$ cat config.mk
export PLATFORM = asap7
export DESIGN_NAME = simd_inst_sequencer
export DESIGN_NICKNAME = d
export VERILOG_FILES = /design/src/rtl/simd_inst_sequencer_pkg.sv /design/src/rtl/simd_inst_sequencer_decode.sv /design/src/rtl/simd_inst_sequencer.sv
export SDC_FILE = /design/constraint.sdc
export NUM_CORES = 1
export LEC_CHECK = 0
export ABC_AREA = 1
export BUFFER_PORTS_ARGS = -buffer_cell BUFx2_ASAP7_75t_R
export CORE_ASPECT_RATIO = 0.6
export CORE_MARGIN = 1
export CORE_UTILIZATION = 40
export CORNER = TC
export DETAILED_ROUTE_END_ITERATION = 12
export GPL_TIMING_DRIVEN = 0
export PLACE_DENSITY = 0.66
export REMOVE_ABC_BUFFERS = 1
export SYNTH_ARGS = -nofsm -noshare
export SYNTH_HDL_FRONTEND = slang
export SYNTH_HIERARCHICAL = 1
export SYNTH_MINIMUM_KEEP_SIZE = 0
export SYNTH_SLANG_ARGS = --single-unit
$ cat constraint.sdc
# times in ps, capacitances in fF
create_clock -name i_clk -period 670 [get_ports i_clk]
set_input_delay 33.5 -clock i_clk [delete_from_list [all_inputs] [get_ports i_clk]]
set_output_delay 33.5 -clock i_clk [all_outputs]
set_load 5 [all_outputs]
$ cat src/rtl/simd_inst_sequencer_pkg.sv
// Shared SIMD configuration package.
// Holds the machine-wide warp/register/program sizes and the packed ALU
// instruction layout. The sequencer and the ALU-side decode both use it.
// No ports (package).
package TauCfg;

  localparam int MAX_WARP            = 8;
  localparam int WARP_REG_ADDR_SPACE = 32;
  localparam int SIMD_N_INST         = 16;
  localparam int REG_ABW             = $clog2(WARP_REG_ADDR_SPACE);
  localparam int ALU_INST_BW         = 24 + REG_ABW;

  // Field order is MSB first, so reg_off ends up in the LSBs of the word.
  typedef struct packed {
    logic [2:0]         rsvd;
    logic [2:0]         opcode;
    logic [4:0]         shamt;
    logic [2:0]         a;
    logic [2:0]         b;
    logic [2:0]         c;
    logic               to_reg;
    logic [1:0]         to_dram;
    logic               to_temp;
    logic [REG_ABW-1:0] reg_off;
  } AluInst;

endpackage

$ cat src/rtl/simd_inst_sequencer_decode.sv
// SimdInstDecode: combinational slice of one instruction word into AluInst
// fields plus the per-warp register write address.
// Ports:
//   inst_i      - raw instruction word
//   warp_id_i   - warp owning the instruction
//   fields_o    - decoded AluInst
//   reg_waddr_o - {warp_id, reg_off}; REG_ADDR is a power of two so the
//                 warp_id*REG_ADDR + reg_off product reduces to a concat
module SimdInstDecode
  import TauCfg::*;
#(
  parameter int WID_BW   = 3,
  parameter int SRAM_ABW = WID_BW + REG_ABW
) (
  input  logic [ALU_INST_BW-1:0] inst_i,
  input  logic [WID_BW-1:0]      warp_id_i,
  output AluInst                 fields_o,
  output logic [SRAM_ABW-1:0]    reg_waddr_o
);

  assign fields_o    = AluInst'(inst_i);
  assign reg_waddr_o = {warp_id_i, fields_o.reg_off};

endmodule

$ cat src/rtl/simd_inst_sequencer.sv
// simd_inst_sequencer: walks a warp's program window n_rep times and issues
// one registered instruction per op_rdy/op_ack handshake into the SIMD ALU.
// Ports:
//   i_clk, i_rst            - clock, synchronous active-high reset
//   warp_rdy / warp_ack     - warp descriptor handshake (ack only in IDLE)
//   i_warp_id, i_pc_beg,
//   i_n_inst, i_n_rep       - warp descriptor
//   i_insts                 - instruction slots, static while busy
//   op_rdy / op_ack         - ALU issue handshake
//   o_opcode .. o_to_temp   - registered decoded fields
//   o_reg_waddr             - registered {warp_id, reg_off}
//   o_last                  - current op is the warp's final instruction
//   done_dval, o_done_warp_id - one-cycle completion pulse and warp id
module simd_inst_sequencer #(
  parameter int N_INST   = TauCfg::SIMD_N_INST,
  parameter int MAX_WARP = TauCfg::MAX_WARP,
  parameter int REG_ADDR = TauCfg::WARP_REG_ADDR_SPACE,
  parameter int REP_BW   = 8,
  localparam int PC_BW    = $clog2(N_INST),
  localparam int WID_BW   = $clog2(MAX_WARP),
  localparam int SRAM_ABW = $clog2(MAX_WARP * REG_ADDR),
  localparam int INST_BW  = 24 + $clog2(REG_ADDR)
) (
  input  logic                             i_clk,
  input  logic                             i_rst,
  input  logic                             warp_rdy,
  output logic                             warp_ack,
  input  logic [WID_BW-1:0]                i_warp_id,
  input  logic [PC_BW-1:0]                 i_pc_beg,
  input  logic [PC_BW:0]                   i_n_inst,
  input  logic [REP_BW-1:0]                i_n_rep,
  input  logic [N_INST-1:0][INST_BW-1:0]   i_insts,
  output logic                             op_rdy,
  input  logic                             op_ack,
  output logic [2:0]                       o_opcode,
  output logic [4:0]                       o_shamt,
  output logic [2:0]                       o_a,
  output logic [2:0]                       o_b,
  output logic [2:0]                       o_c,
  output logic                             o_to_reg,
  output logic [1:0]                       o_to_dram,
  output logic                             o_to_temp,
  output logic [SRAM_ABW-1:0]              o_reg_waddr,
  output logic                             o_last,
  output logic                             done_dval,
  output logic [WID_BW-1:0]                o_done_warp_id
);

  typedef enum logic {IDLE = 1'b0, ISSUE = 1'b1} state_e;

  localparam logic [PC_BW-1:0] PC_ONE  = PC_BW'(1);
  localparam logic [PC_BW:0]   CNT_ONE = (PC_BW + 1)'(1);
  localparam logic [REP_BW:0]  REP_ONE = (REP_BW + 1)'(1);

  state_e               state_q, state_d;
  logic [PC_BW-1:0]     pc_q, pc_d, pc_beg_q, pc_beg_d;
  logic [PC_BW:0]       cnt_q, cnt_d, n_inst_q, n_inst_d, cnt_inc_s;
  logic [REP_BW-1:0]    rep_q, rep_d, n_rep_q, n_rep_d;
  logic [REP_BW:0]      rep_inc_s;
  logic [WID_BW-1:0]    wid_q, wid_d, done_id_q, done_id_d, sel_wid_s;
  logic                 done_q, done_d, last_q, last_d, load_s, warp_ack_s;
  logic [PC_BW-1:0]     sel_pc_s;
  TauCfg::AluInst       fld_q, dec_s;
  logic [SRAM_ABW-1:0]  waddr_q, dec_waddr_s;
  logic                 rsvd_unused_s;

  // True when (cnt, rep) addresses the final instruction of the final pass.
  function automatic logic is_last(input logic [PC_BW:0] cnt, input logic [REP_BW:0] rep1,
                                   input logic [PC_BW:0] n_inst, input logic [REP_BW-1:0] n_rep);
    return ((cnt + CNT_ONE) == n_inst) && (rep1 == {1'b0, n_rep});
  endfunction

  assign cnt_inc_s = cnt_q + CNT_ONE;
  assign rep_inc_s = {1'b0, rep_q} + REP_ONE;

  // Decode sits on the next-pc mux so fields register in the ack cycle.
  SimdInstDecode #(.WID_BW(WID_BW), .SRAM_ABW(SRAM_ABW)) u_decode (
    .inst_i      (i_insts[sel_pc_s]),
    .warp_id_i   (sel_wid_s),
    .fields_o    (dec_s),
    .reg_waddr_o (dec_waddr_s)
  );

  // Next-state, counter advance and field-load control.
  always_comb begin
    state_d    = state_q;
    pc_d       = pc_q;
    pc_beg_d   = pc_beg_q;
    cnt_d      = cnt_q;
    n_inst_d   = n_inst_q;
    rep_d      = rep_q;
    n_rep_d    = n_rep_q;
    wid_d      = wid_q;
    done_d     = 1'b0;
    done_id_d  = done_id_q;
    last_d     = last_q;
    load_s     = 1'b0;
    sel_pc_s   = pc_q;
    sel_wid_s  = wid_q;
    warp_ack_s = 1'b0;
    case (state_q)
      IDLE: begin
        if (warp_rdy) begin
          warp_ack_s = 1'b1;
          pc_beg_d   = i_pc_beg;
          n_inst_d   = i_n_inst;
          n_rep_d    = i_n_rep;
          wid_d      = i_warp_id;
          pc_d       = i_pc_beg;
          cnt_d      = '0;
          rep_d      = '0;
          sel_pc_s   = i_pc_beg;
          sel_wid_s  = i_warp_id;
          load_s     = 1'b1;
          last_d     = is_last('0, REP_ONE, i_n_inst, i_n_rep);
          if ((i_n_inst == '0) || (i_n_rep == '0)) begin
            done_d    = 1'b1;
            done_id_d = i_warp_id;
          end else begin
            state_d = ISSUE;
          end
        end else begin
          state_d = IDLE;
        end
      end
      ISSUE: begin
        if (op_ack) begin
          if (cnt_inc_s < n_inst_q) begin
            cnt_d    = cnt_inc_s;
            pc_d     = pc_q + PC_ONE;   // wraps modulo N_INST
            sel_pc_s = pc_q + PC_ONE;
            load_s   = 1'b1;
            last_d   = is_last(cnt_inc_s, rep_inc_s, n_inst_q, n_rep_q);
          end else if (rep_inc_s < {1'b0, n_rep_q}) begin
            cnt_d    = '0;
            pc_d     = pc_beg_q;
            rep_d    = rep_inc_s[REP_BW-1:0];
            sel_pc_s = pc_beg_q;
            load_s   = 1'b1;
            last_d   = is_last('0, rep_inc_s + REP_ONE, n_inst_q, n_rep_q);
          end else begin
            state_d   = IDLE;
            done_d    = 1'b1;
            done_id_d = wid_q;
          end
        end else begin
          state_d = ISSUE;
        end
      end
      default: state_d = IDLE;
    endcase
  end

  // State, descriptor, counters and registered outputs.
  always_ff @(posedge i_clk) begin
    if (i_rst) begin
      state_q   <= IDLE;
      pc_q      <= '0;
      pc_beg_q  <= '0;
      cnt_q     <= '0;
      n_inst_q  <= '0;
      rep_q     <= '0;
      n_rep_q   <= '0;
      wid_q     <= '0;
      done_q    <= 1'b0;
      done_id_q <= '0;
      last_q    <= 1'b0;
      fld_q     <= '0;
      waddr_q   <= '0;
    end else begin
      state_q   <= state_d;
      pc_q      <= pc_d;
      pc_beg_q  <= pc_beg_d;
      cnt_q     <= cnt_d;
      n_inst_q  <= n_inst_d;
      rep_q     <= rep_d;
      n_rep_q   <= n_rep_d;
      wid_q     <= wid_d;
      done_q    <= done_d;
      done_id_q <= done_id_d;
      last_q    <= last_d;
      if (load_s) begin
        fld_q   <= dec_s;
        waddr_q <= dec_waddr_s;
      end
    end
  end

  assign rsvd_unused_s  = ^fld_q.rsvd;
  assign warp_ack       = warp_ack_s;
  assign op_rdy         = (state_q == ISSUE);
  assign o_opcode       = fld_q.opcode;
  assign o_shamt        = fld_q.shamt;
  assign o_a            = fld_q.a;
  assign o_b            = fld_q.b;
  assign o_c            = fld_q.c;
  assign o_to_reg       = fld_q.to_reg;
  assign o_to_dram      = fld_q.to_dram;
  assign o_to_temp      = fld_q.to_temp;
  assign o_reg_waddr    = waddr_q;
  assign o_last         = last_q;
  assign done_dval      = done_q;
  assign o_done_warp_id = done_id_q;

  SimdInstSeqChk u_chk (
    .clk_i    (i_clk),
    .rst_i    (i_rst),
    .op_rdy_i (op_rdy),
    .op_ack_i (op_ack)
  );

endmodule

// SimdInstSeqChk: protocol checker; an ack with no pending op is illegal
// and is otherwise ignored by the sequencer.
// Ports: clk_i, rst_i, op_rdy_i, op_ack_i.
module SimdInstSeqChk (
  input logic clk_i,
  input logic rst_i,
  input logic op_rdy_i,
  input logic op_ack_i
);

  // Flag op_ack raised while no op is offered.
  always_ff @(posedge clk_i) begin
    if (!rst_i) begin
      assert (!(op_ack_i && !op_rdy_i)) else $error("op_ack asserted without op_rdy");
    end
  end

endmodule
==> impl_metrics.py, run 1 <==
metrics = {
    "placed_design": {
        "port_buffers": 475,
        "hpwl_mm": 4.90,
        "place_congestion": 0.593,
        "place_inst": 2391,
    },
    "routing": {
        "viasPerCell": 7.21,
        "postRouteAntennaNets": 0,
        "first_pass_iters": 4,
        "via_count": 17800,
        "wl_m2_mm": 2.18,
        "wl_per_cell_um": 2.44,
        "drc_errors": 0,
        "wl_m3_mm": 2.53,
        "wl_m4_um": 799,
        "drt_iter0_drc": 291,
        "wl_mm": 6.02,
    },
    "hold_path": {
        "worstHoldStart": "i_n_rep[7]",
        "min_path_cells": 2,
        "hp-class": "in -> reg",
    },
    "floorplanning": {
        "row_count": 62,
        "dieWidth_um": 30.2,
        "die_h_um": 18.9,
        "core_area_um2": 471,
        "initial_core_util_pct": 40.4,
        "die_area_um2": 570,
        "io_pins": 524,
    },
    "critical_path": {
        "cp_slowest_cell": "DFFHQNx2",
        "endpoint_kind": "flop",
        "arrival_ps": 701,
        "required_ps": 714,
        "crit_start": "rep_q[1]",
        "crit_path_max_fanout": 11,
        "rr_startpoint": "rep_q[1]",
        "cpPeakStageDelay_ps": 63,
        "start_kind": "flop",
        "r2r_cells": 25,
        "crit_type": "reg -> reg",
    },
    "power_and_ir_drop": {
        "p_leak_nw": 213,
        "p_comb_share_pct": 66.9,
        "vdd_drop_max_v": 0.00160,
        "power_frac_seq_pct": 17.2,
        "switching_share_pct": 45.3,
        "clockPowerShare_pct": 15.8,
        "p_int_w": 0.000495,
        "power.density_nw_per_um2": 3730,
        "switchingPower_w": 0.000410,
    },
    "clocking": {
        "clockBufferDepth": 2,
        "cts.clk_slew.worst_paths_ps": 19,
        "htree_levels": 3,
        "cts_made_buffers": 9,
        "cts_sinks": 72,
        "insertion_delay_ps": 58,
        "cts_tree": "built",
        "cts_root_buf": "BUFx8",
    },
    "final_layout": {
        "area_growth_pct": 27.3,
        "fin_nets": 2790,
        "drive_gt1_share_pct": 36.2,
        "n_antenna_cell": 0,
        "stdcell_count": 2462,
    },
    "yosys": {
        "synthCells": 1856,
        "ys_warn_count": 33,
        "avgSynthCellArea_um2": 0.103,
        "netlist_area_um2": 190,
    },
    "sta": {
        "period_needed_ps": 657,
        "finalSetupViolations": 0,
        "worst_pin_slew_ps": 160,
        "clock.fmax_mhz": 1520,
        "whs_ps": 9.82,
        "fin_worst_skew_ps": 4.63,
        "min_period_over_period_pct": 98.0,
        "fin_setup_tns_ps": 0,
        "maxSlewHeadroom_pct": 50.0,
        "timing.final.hold_violations": 0,
        "drv_slew": 0,
    },
    "grt": {
        "grt_max_degree": 40,
        "grt_overflow": 0,
        "grt_use_total_pct": 12.4,
        "grt_pass1_vias": 16300,
        "grt_first_pass_wirelength_mm": 8.94,
    },
    "flow_run": {
        "drv_cap": 0,
    },
    "run_status": {
        "outcome": "complete, no violations",
    },
}
final timing paths:
| kind | to | slack [ps] |
|---|---|---|
| min | n_rep_q[7] | 10 |
| min reg2reg | n_rep_q[0] | 63 |
| max reg2reg | o_shamt[4] | 13 |
| max | o_shamt[4] | 13 |
worst max-delay path, delay by kind of cell, from the launching register on:
family / cells / cell delay (ps)
AO/OA/AOI/OAI: 8 / 177
adder cells (fa/ha/maj): 1 / 52
AND/OR/NAND/NOR: 8 / 124
buffers and inverters: 8 / 211
flip-flops: 1 / 63
cell usage in the layout, fill, tap and decap left out, types with 4 or more instances in the layout:
cell,count
BUFx2,486
INVx1,443
AOI21x1,290
OAI21x1,237
NOR3x1,147
OA21x2,110
NOR2x1,76
NAND2x1,75
DFFHQNx1,67
BUFx10,55
AO21x1,52
BUFx3,39
AND3x1,36
BUFx6f,29
NAND3x1,24
AND2x2,23
XOR2x2,23
OA211x2,13
BUFx8,9
BUFx16f,9
BUFx24,8
NOR2x2,5
OR4x1,5
INVx2,5
AO32x1,5
DFFHQNx2,5
OR3x1,4
AND5x1,4
stage by stage:
stage                     util, %  total power [W]  worst slack, ps  area, um^2
final                        51.5         0.000904             13.2         242
after global routing         51.5         0.000937            -4.50         242
after CTS                    50.9         0.000898             1.93         240
after detailed placement     49.5         0.000744             -209         233
after global placement       45.2         0.000879            -3442         213
after floorplan                 -         0.000711            -2472         174
power groups by stage:
stage,clock (W),combinational (W),sequential (W)
2_1_floorplan,0,0.000550,0.000161
3_3_place_gp,0,0.000717,0.000162
3_5_place_dp,0,0.000582,0.000162
4_1_cts,0.000146,0.000595,0.000156
5_1_grt,0.000151,0.000630,0.000156
6_report,0.000143,0.000605,0.000156
layout make-up:
| cell class | instances | area (um^2) |
|---|---|---|
| Clock inverter | 5 | 1.15 |
| Tap cell | 156 | 4.55 |
| Sequential cell | 72 | 21.1 |
| Timing Repair Buffer | 627 | 60.4 |
| Fill cell | 2438 | 229 |
| Clock buffer | 11 | 2.45 |
| Multi-Input combinational cell | 1141 | 133 |
| Inverter | 450 | 19.9 |
per-layer routing:
metal	global-route usage, %	vias up
M2	28.7	9185
M5	5.98	2
M6	0	0
M3	22.0	1384
M1	-	6788
M7	0	-
M4	4.69	404
timing repair:
item / in CTS / in global routing
setup buffers: 20 / 22
hold buffers: 10 / 1
setup endpoints to repair: 37 / 25
hold endpoints to repair: 10 / 1
gates resized for setup: 8 / 4
pin swaps: 8 / 6
gates cloned: 2 / 3
Note: power is estimated with default switching activity, not from simulation.
==> inputs of run 2 (changes only) <==
Settings changed: CTS_BUF_LIST set to BUFx4_ASAP7_75t_R, GPL_ROUTABILITY_DRIVEN set to 1.
==> run 2 against run 1 <==
Clock power decreased by 36%. Total power fell by 5.5%. Final cell count up 0.77%. Critical path type unchanged. Die area unchanged. Flip-flop and latch count unchanged. Final area increased by 0.25%.
==> impl_metrics.py, run 2 (same netlist as run 1, synthesis figures left out) <==
metrics = {
    "clocking": {
        "cts_made_buffers": 9,
        "cts_root_buf": "BUFx4",
        "cts_tree": "built",
        "clockBufferDepth": 2,
        "insertion_delay_ps": 70,
        "cts_sinks": 72,
        "htree_levels": 3,
        "cts.clk_slew.worst_paths_ps": 31,
    },
    "sta": {
        "drv_slew": 0,
        "period_needed_ps": 659,
        "setup_slack_ps": 11.3,
        "maxSlewHeadroom_pct": 48.7,
        "timing.final.hold_violations": 0,
        "clock.fmax_mhz": 1520,
        "min_period_over_period_pct": 98.3,
        "fin_worst_skew_ps": 6.22,
        "fin_setup_tns_ps": 0,
        "finalSetupViolations": 0,
        "worst_pin_slew_ps": 164,
    },
    "grt": {
        "grt_pass1_vias": 16400,
        "grt_overflow": 0,
        "grt_use_total_pct": 12.4,
        "grt_max_degree": 40,
        "grt_first_pass_wirelength_mm": 8.96,
    },
    "hold_path": {
        "min_path_cells": 3,
        "hp-class": "in -> reg",
        "worstHoldStart": "i_n_inst[1]",
        "whs_endpoint": "n_inst_q[1]",
    },
    "final_layout": {
        "drive_gt1_share_pct": 36.8,
        "fin_nets": 2809,
        "area_growth_pct": 27.7,
        "regArea_um2": 21.1,
        "mostFrequentLayoutCell": "BUFx2",
        "multi_input_area_um2": 133,
        "final_cell_mix": "BUFx2 (504), INVx1 (443), AOI21x1 (290)",
        "n_antenna_cell": 0,
        "fillers": 2441,
    },
    "floorplanning": {
        "row_count": 62,
        "io_pins": 524,
        "die_h_um": 18.9,
        "initial_core_util_pct": 40.4,
        "die_area_um2": 570,
        "dieWidth_um": 30.2,
        "core_area_um2": 471,
    },
    "placed_design": {
        "hpwl_mm": 4.90,
        "port_buffers": 475,
        "dp_slack_ps": -209,
        "place_congestion": 0.593,
    },
    "routing": {
        "wl_per_cell_um": 2.43,
        "viasPerCell": 7.18,
        "drt_iter0_drc": 277,
        "first_pass_iters": 4,
        "wl_m2_mm": 2.16,
        "postRouteAntennaNets": 0,
        "wl_m4_um": 820,
        "highest_layer": "M7",
        "via_count": 17800,
        "wl_mm": 6.02,
        "wl_m3_mm": 2.55,
        "drc_errors": 0,
    },
    "critical_path": {
        "rr_startpoint": "pc_q[0]",
        "arrival_ps": 716,
        "r2r_cells": 17,
        "crit_type": "reg -> reg",
        "r2r-end": "o_b[1]",
        "crit_path_max_fanout": 39,
        "endpoint_kind": "flop",
        "reg2reg_slack_ps": 11,
        "start_kind": "flop",
        "required_ps": 727,
    },
    "power_and_ir_drop": {
        "vdd_drop_max_v": 0.00130,
        "power.density_nw_per_um2": 3520,
        "p_leak_nw": 213,
    },
    "run_status": {
        "outcome": "complete, no violations",
    },
    "flow_run": {
        "drv_cap": 0,
    },
}
run 2: cell count changes in the layout (fill, tap and decap cells not counted), sizes merged:
cell	previous run	this run
BUF	638	655
CKINVDC	3	4
INV	452	453
run 2: worst max-delay path by stage:
stage | start | endpoint | slack, ps | cells past startpoint
after floorplan | op_rdy | o_a[0] | -2472 | 11
after global placement | op_rdy | o_reg_waddr[3] | -3442 | 11
after detailed placement | rep_q[1] | o_to_dram[1] | -209 | 24
after CTS | rep_q[3] | o_to_dram[1] | 0.5 | 23
after global routing | rep_q[3] | o_reg_waddr[4] | -3 | 25
final | pc_q[0] | o_b[1] | 11 | 17
run 2: area by class of cell:
cell class	count	area share [%]
Tap cell	156	1.87
Clock buffer	9	0.378
Timing Repair Buffer	646	25.6
Clock inverter	7	0.546
Sequential cell	72	8.68
Inverter	450	8.27
Multi-Input combinational cell	1141	54.7
run 2: repair_timing:
item / 4_1_cts / 5_1_grt
pin swaps: 8 / 8
resized for setup: 8 / 10
setup endpoints to repair: 37 / 25
hold buffers: 25 / 4
setup buffers: 21 / 22
hold endpoints to repair: 19 / 4
gates cloned: 2 / 2
run 2: power by group:
| group | total, W | switching (W) | internal [W] |
|---|---|---|---|
| registers | 0.000155 | 0.00000860 | 0.000147 |
| logic | 0.000608 | 0.000339 | 0.000268 |
| clock network | 0.0000914 | 0.0000602 | 0.0000311 |
| total | 0.000855 | 0.000408 | 0.000446 |
run 2: stage by stage:
step           std cells  instance area, um^2  hold slack, ps  power (W)  util (%)
3_5_place_dp        2391                  233            58.7   0.000744      49.5
4_1_cts             2455                  240           0.251   0.000846      50.9
2_1_floorplan       1663                  174            30.9   0.000711         -
3_3_place_gp        2294                  213            56.7   0.000879      45.2
5_1_grt             2481                  243           0.299   0.000887      51.6
6_report            2481                  243            6.12   0.000855      51.6
run 2: metal layers:
layer	up-vias	GRT usage [%]
M1	6826	-
M2	9188	28.7
M3	1391	22.1
M4	397	4.69
M5	4	5.86
M6	2	0
M7	-	0
run 2: critical path, stage by stage, from the launching register on:
cell,delay (ps)
DFFHQNx2,79
INVx1,29
AND3x1,39
NOR2x2,30
BUFx10,40
BUFx10,32
BUFx10,30
BUFx10,33
CKINVDCx5p33,37
BUFx24,46
BUFx24,45
OA21x2,38
OAI21x1,11
AOI21x1,17
NAND2x1,15
NAND2x1,15
OA21x2,21
OA21x2,21
==> inputs of run 3 (changes only) <==
Settings changed: RECOVER_POWER set to 100.
==> run 3 against run 2 <==
Sequential power about the same. Clock power is essentially flat. Register-to-register slack about the same. Highest routed layer unchanged. Routed wire length did not move.
==> impl_metrics.py, run 3 (same netlist as run 1, synthesis figures left out) <==
metrics = {
    "run_status": {
        "outcome": "complete, no violations",
    },
    "hold_path": {
        "min_path_cells": 3,
        "whs_endpoint": "n_inst_q[1]",
        "hp-class": "in -> reg",
        "worstHoldStart": "i_n_inst[1]",
    },
    "final_layout": {
        "final_core_util_pct": 51.6,
        "mostFrequentLayoutCell": "BUFx2",
        "finalInstanceArea_um2": 243,
        "area_growth_pct": 27.6,
        "fin_nets": 2809,
        "drive_gt1_share_pct": 36.7,
        "n_antenna_cell": 0,
        "final_cell_mix": "BUFx2 (509), INVx1 (444), AOI21x1 (290)",
    },
    "floorplanning": {
        "die_area_um2": 570,
        "die_h_um": 18.9,
        "initial_core_util_pct": 40.4,
        "core_area_um2": 471,
        "row_count": 62,
        "io_pins": 524,
        "dieWidth_um": 30.2,
    },
    "grt": {
        "grt_use_total_pct": 12.4,
        "grt_overflow": 0,
        "grt_pass1_vias": 16400,
        "grt_first_pass_wirelength_mm": 8.96,
        "grt_max_degree": 40,
    },
    "clocking": {
        "htree_levels": 3,
        "clockBufferDepth": 2,
        "cts_tree": "built",
        "cts.clk_slew.worst_paths_ps": 31,
        "cts_root_buf": "BUFx4",
        "insertion_delay_ps": 70,
        "cts_made_buffers": 9,
        "cts_sinks": 72,
    },
    "routing": {
        "drc_errors": 0,
        "wl_per_cell_um": 2.43,
        "drt_iter0_drc": 261,
        "viasPerCell": 7.17,
        "postRouteAntennaNets": 0,
        "via_count": 17800,
        "first_pass_iters": 4,
        "wl_m4_um": 822,
        "wl_mm": 6.02,
        "wl_m2_mm": 2.16,
        "wl_m3_mm": 2.55,
    },
    "critical_path": {
        "r2r-end": "o_b[1]",
        "required_ps": 726,
        "endpoint_kind": "flop",
        "start_kind": "flop",
        "crit_top_cell": "BUFx10",
        "crit_type": "reg -> reg",
        "path_cells": "INVx1, AND3x1, NOR2x2, BUFx10, BUFx10, BUFx10, BUFx10, CKINVDCx5p33, BUFx24, BUFx24, OA21x2, OAI21x1, AOI21x1, NAND2x1, NAND2x1, OA21x2, OA21x2",
        "cpPeakStageDelay_ps": 78,
        "rr_startpoint": "pc_q[0]",
        "reg2reg_slack_ps": 10,
        "r2r_cells": 17,
        "crit_path_max_fanout": 39,
        "arrival_ps": 716,
        "cp_slowest_cell": "DFFHQNx2",
    },
    "power_and_ir_drop": {
        "p_leak_nw": 212,
        "vdd_drop_max_v": 0.00131,
        "power_frac_seq_pct": 18.2,
        "switching_share_pct": 47.8,
        "switchingPower_w": 0.000408,
        "p_int_w": 0.000445,
        "p_comb_share_pct": 71.1,
        "clockPowerShare_pct": 10.7,
        "power.density_nw_per_um2": 3520,
    },
    "placed_design": {
        "hpwl_mm": 4.90,
        "port_buffers": 475,
        "place_congestion": 0.593,
        "place_area_um2": 233,
    },
    "sta": {
        "fin_worst_skew_ps": 6.49,
        "timing.final.hold_violations": 0,
        "drv_slew": 0,
        "clock.fmax_mhz": 1520,
        "period_needed_ps": 660,
        "maxSlewHeadroom_pct": 44.7,
        "finalSetupViolations": 0,
        "worst_pin_slew_ps": 177,
        "min_period_over_period_pct": 98.5,
        "whs_ps": 5.90,
    },
    "flow_run": {
        "drv_cap": 0,
    },
}
[run 3: per-layer routing]
layer  track usage (%)  part of all wire, %  vias up
M2                28.7                   36     9194
M3                22.1                   42     1374
M7                   0                0.033        -
M6                   0                    0        2
M1                   -                    -     6826
M4                4.69                   14      397
M5                5.86                  8.2        2
[run 3: per-stage QoR]
| step | instances | setup TNS (ps) | worst slack, ps | power (W) |
|---|---|---|---|---|
| 6_report | 2481 | 0 | 10.2 | 0.000854 |
| 5_1_grt | 2481 | -10.6 | -2.89 | 0.000886 |
| 4_1_cts | 2455 | 0 | 0.464 | 0.000846 |
| 3_5_place_dp | 2391 | -5490 | -209 | 0.000744 |
| 3_3_place_gp | 2294 | -94475 | -3442 | 0.000879 |
| 2_1_floorplan | 1663 | -66369 | -2472 | 0.000711 |
[run 3: what timing repair did]
action,4_1_cts,5_1_grt
setup endpoints to repair,37,25
gates cloned,2,2
pin swaps,8,8
resized for setup,8,10
setup buffers,21,22
hold buffers,25,4
hold endpoints to repair,19,4
[run 3: worst max-delay path by stage]
stage,startpoint,end,slack [ps],depth (start not counted)
6_report,pc_q[0],o_b[1],10,17
5_1_grt,pc_q[0],o_b[1],-3,17
4_1_cts,rep_q[3],o_to_dram[1],0.5,23
3_5_place_dp,rep_q[1],o_to_dram[1],-209,24
3_3_place_gp,op_rdy,o_reg_waddr[3],-3442,11
2_1_floorplan,op_rdy,o_a[0],-2472,11
[run 3: final cells by class]
cell class / count / area, um^2
flip-flops and latches: 72 / 21.1
clock inverters: 7 / 1.33
multi-input cells: 1141 / 133
fillers: 2445 / 228
inverters: 450 / 20.1
repair buffers: 646 / 62.0
well taps: 156 / 4.55
clock buffers: 9 / 0.919
[run 3: worst max-delay path: cells and delay by family, from the launching register on]
kind | cells | cell delay, ps
DFF | 1 | 78
buffers and inverters | 8 | 292
AOI/OAI and AO/OA | 5 | 107
and+or+nand+nor | 4 | 99
[run 3: power groups by stage]
| stage | logic (W) | registers, W | clock network, W |
|---|---|---|---|
| 2_1_floorplan | 0.000550 | 0.000161 | 0 |
| 3_3_place_gp | 0.000717 | 0.000162 | 0 |
| 3_5_place_dp | 0.000582 | 0.000162 | 0 |
| 4_1_cts | 0.000597 | 0.000155 | 0.0000946 |
| 5_1_grt | 0.000632 | 0.000156 | 0.0000986 |
| 6_report | 0.000607 | 0.000155 | 0.0000916 |
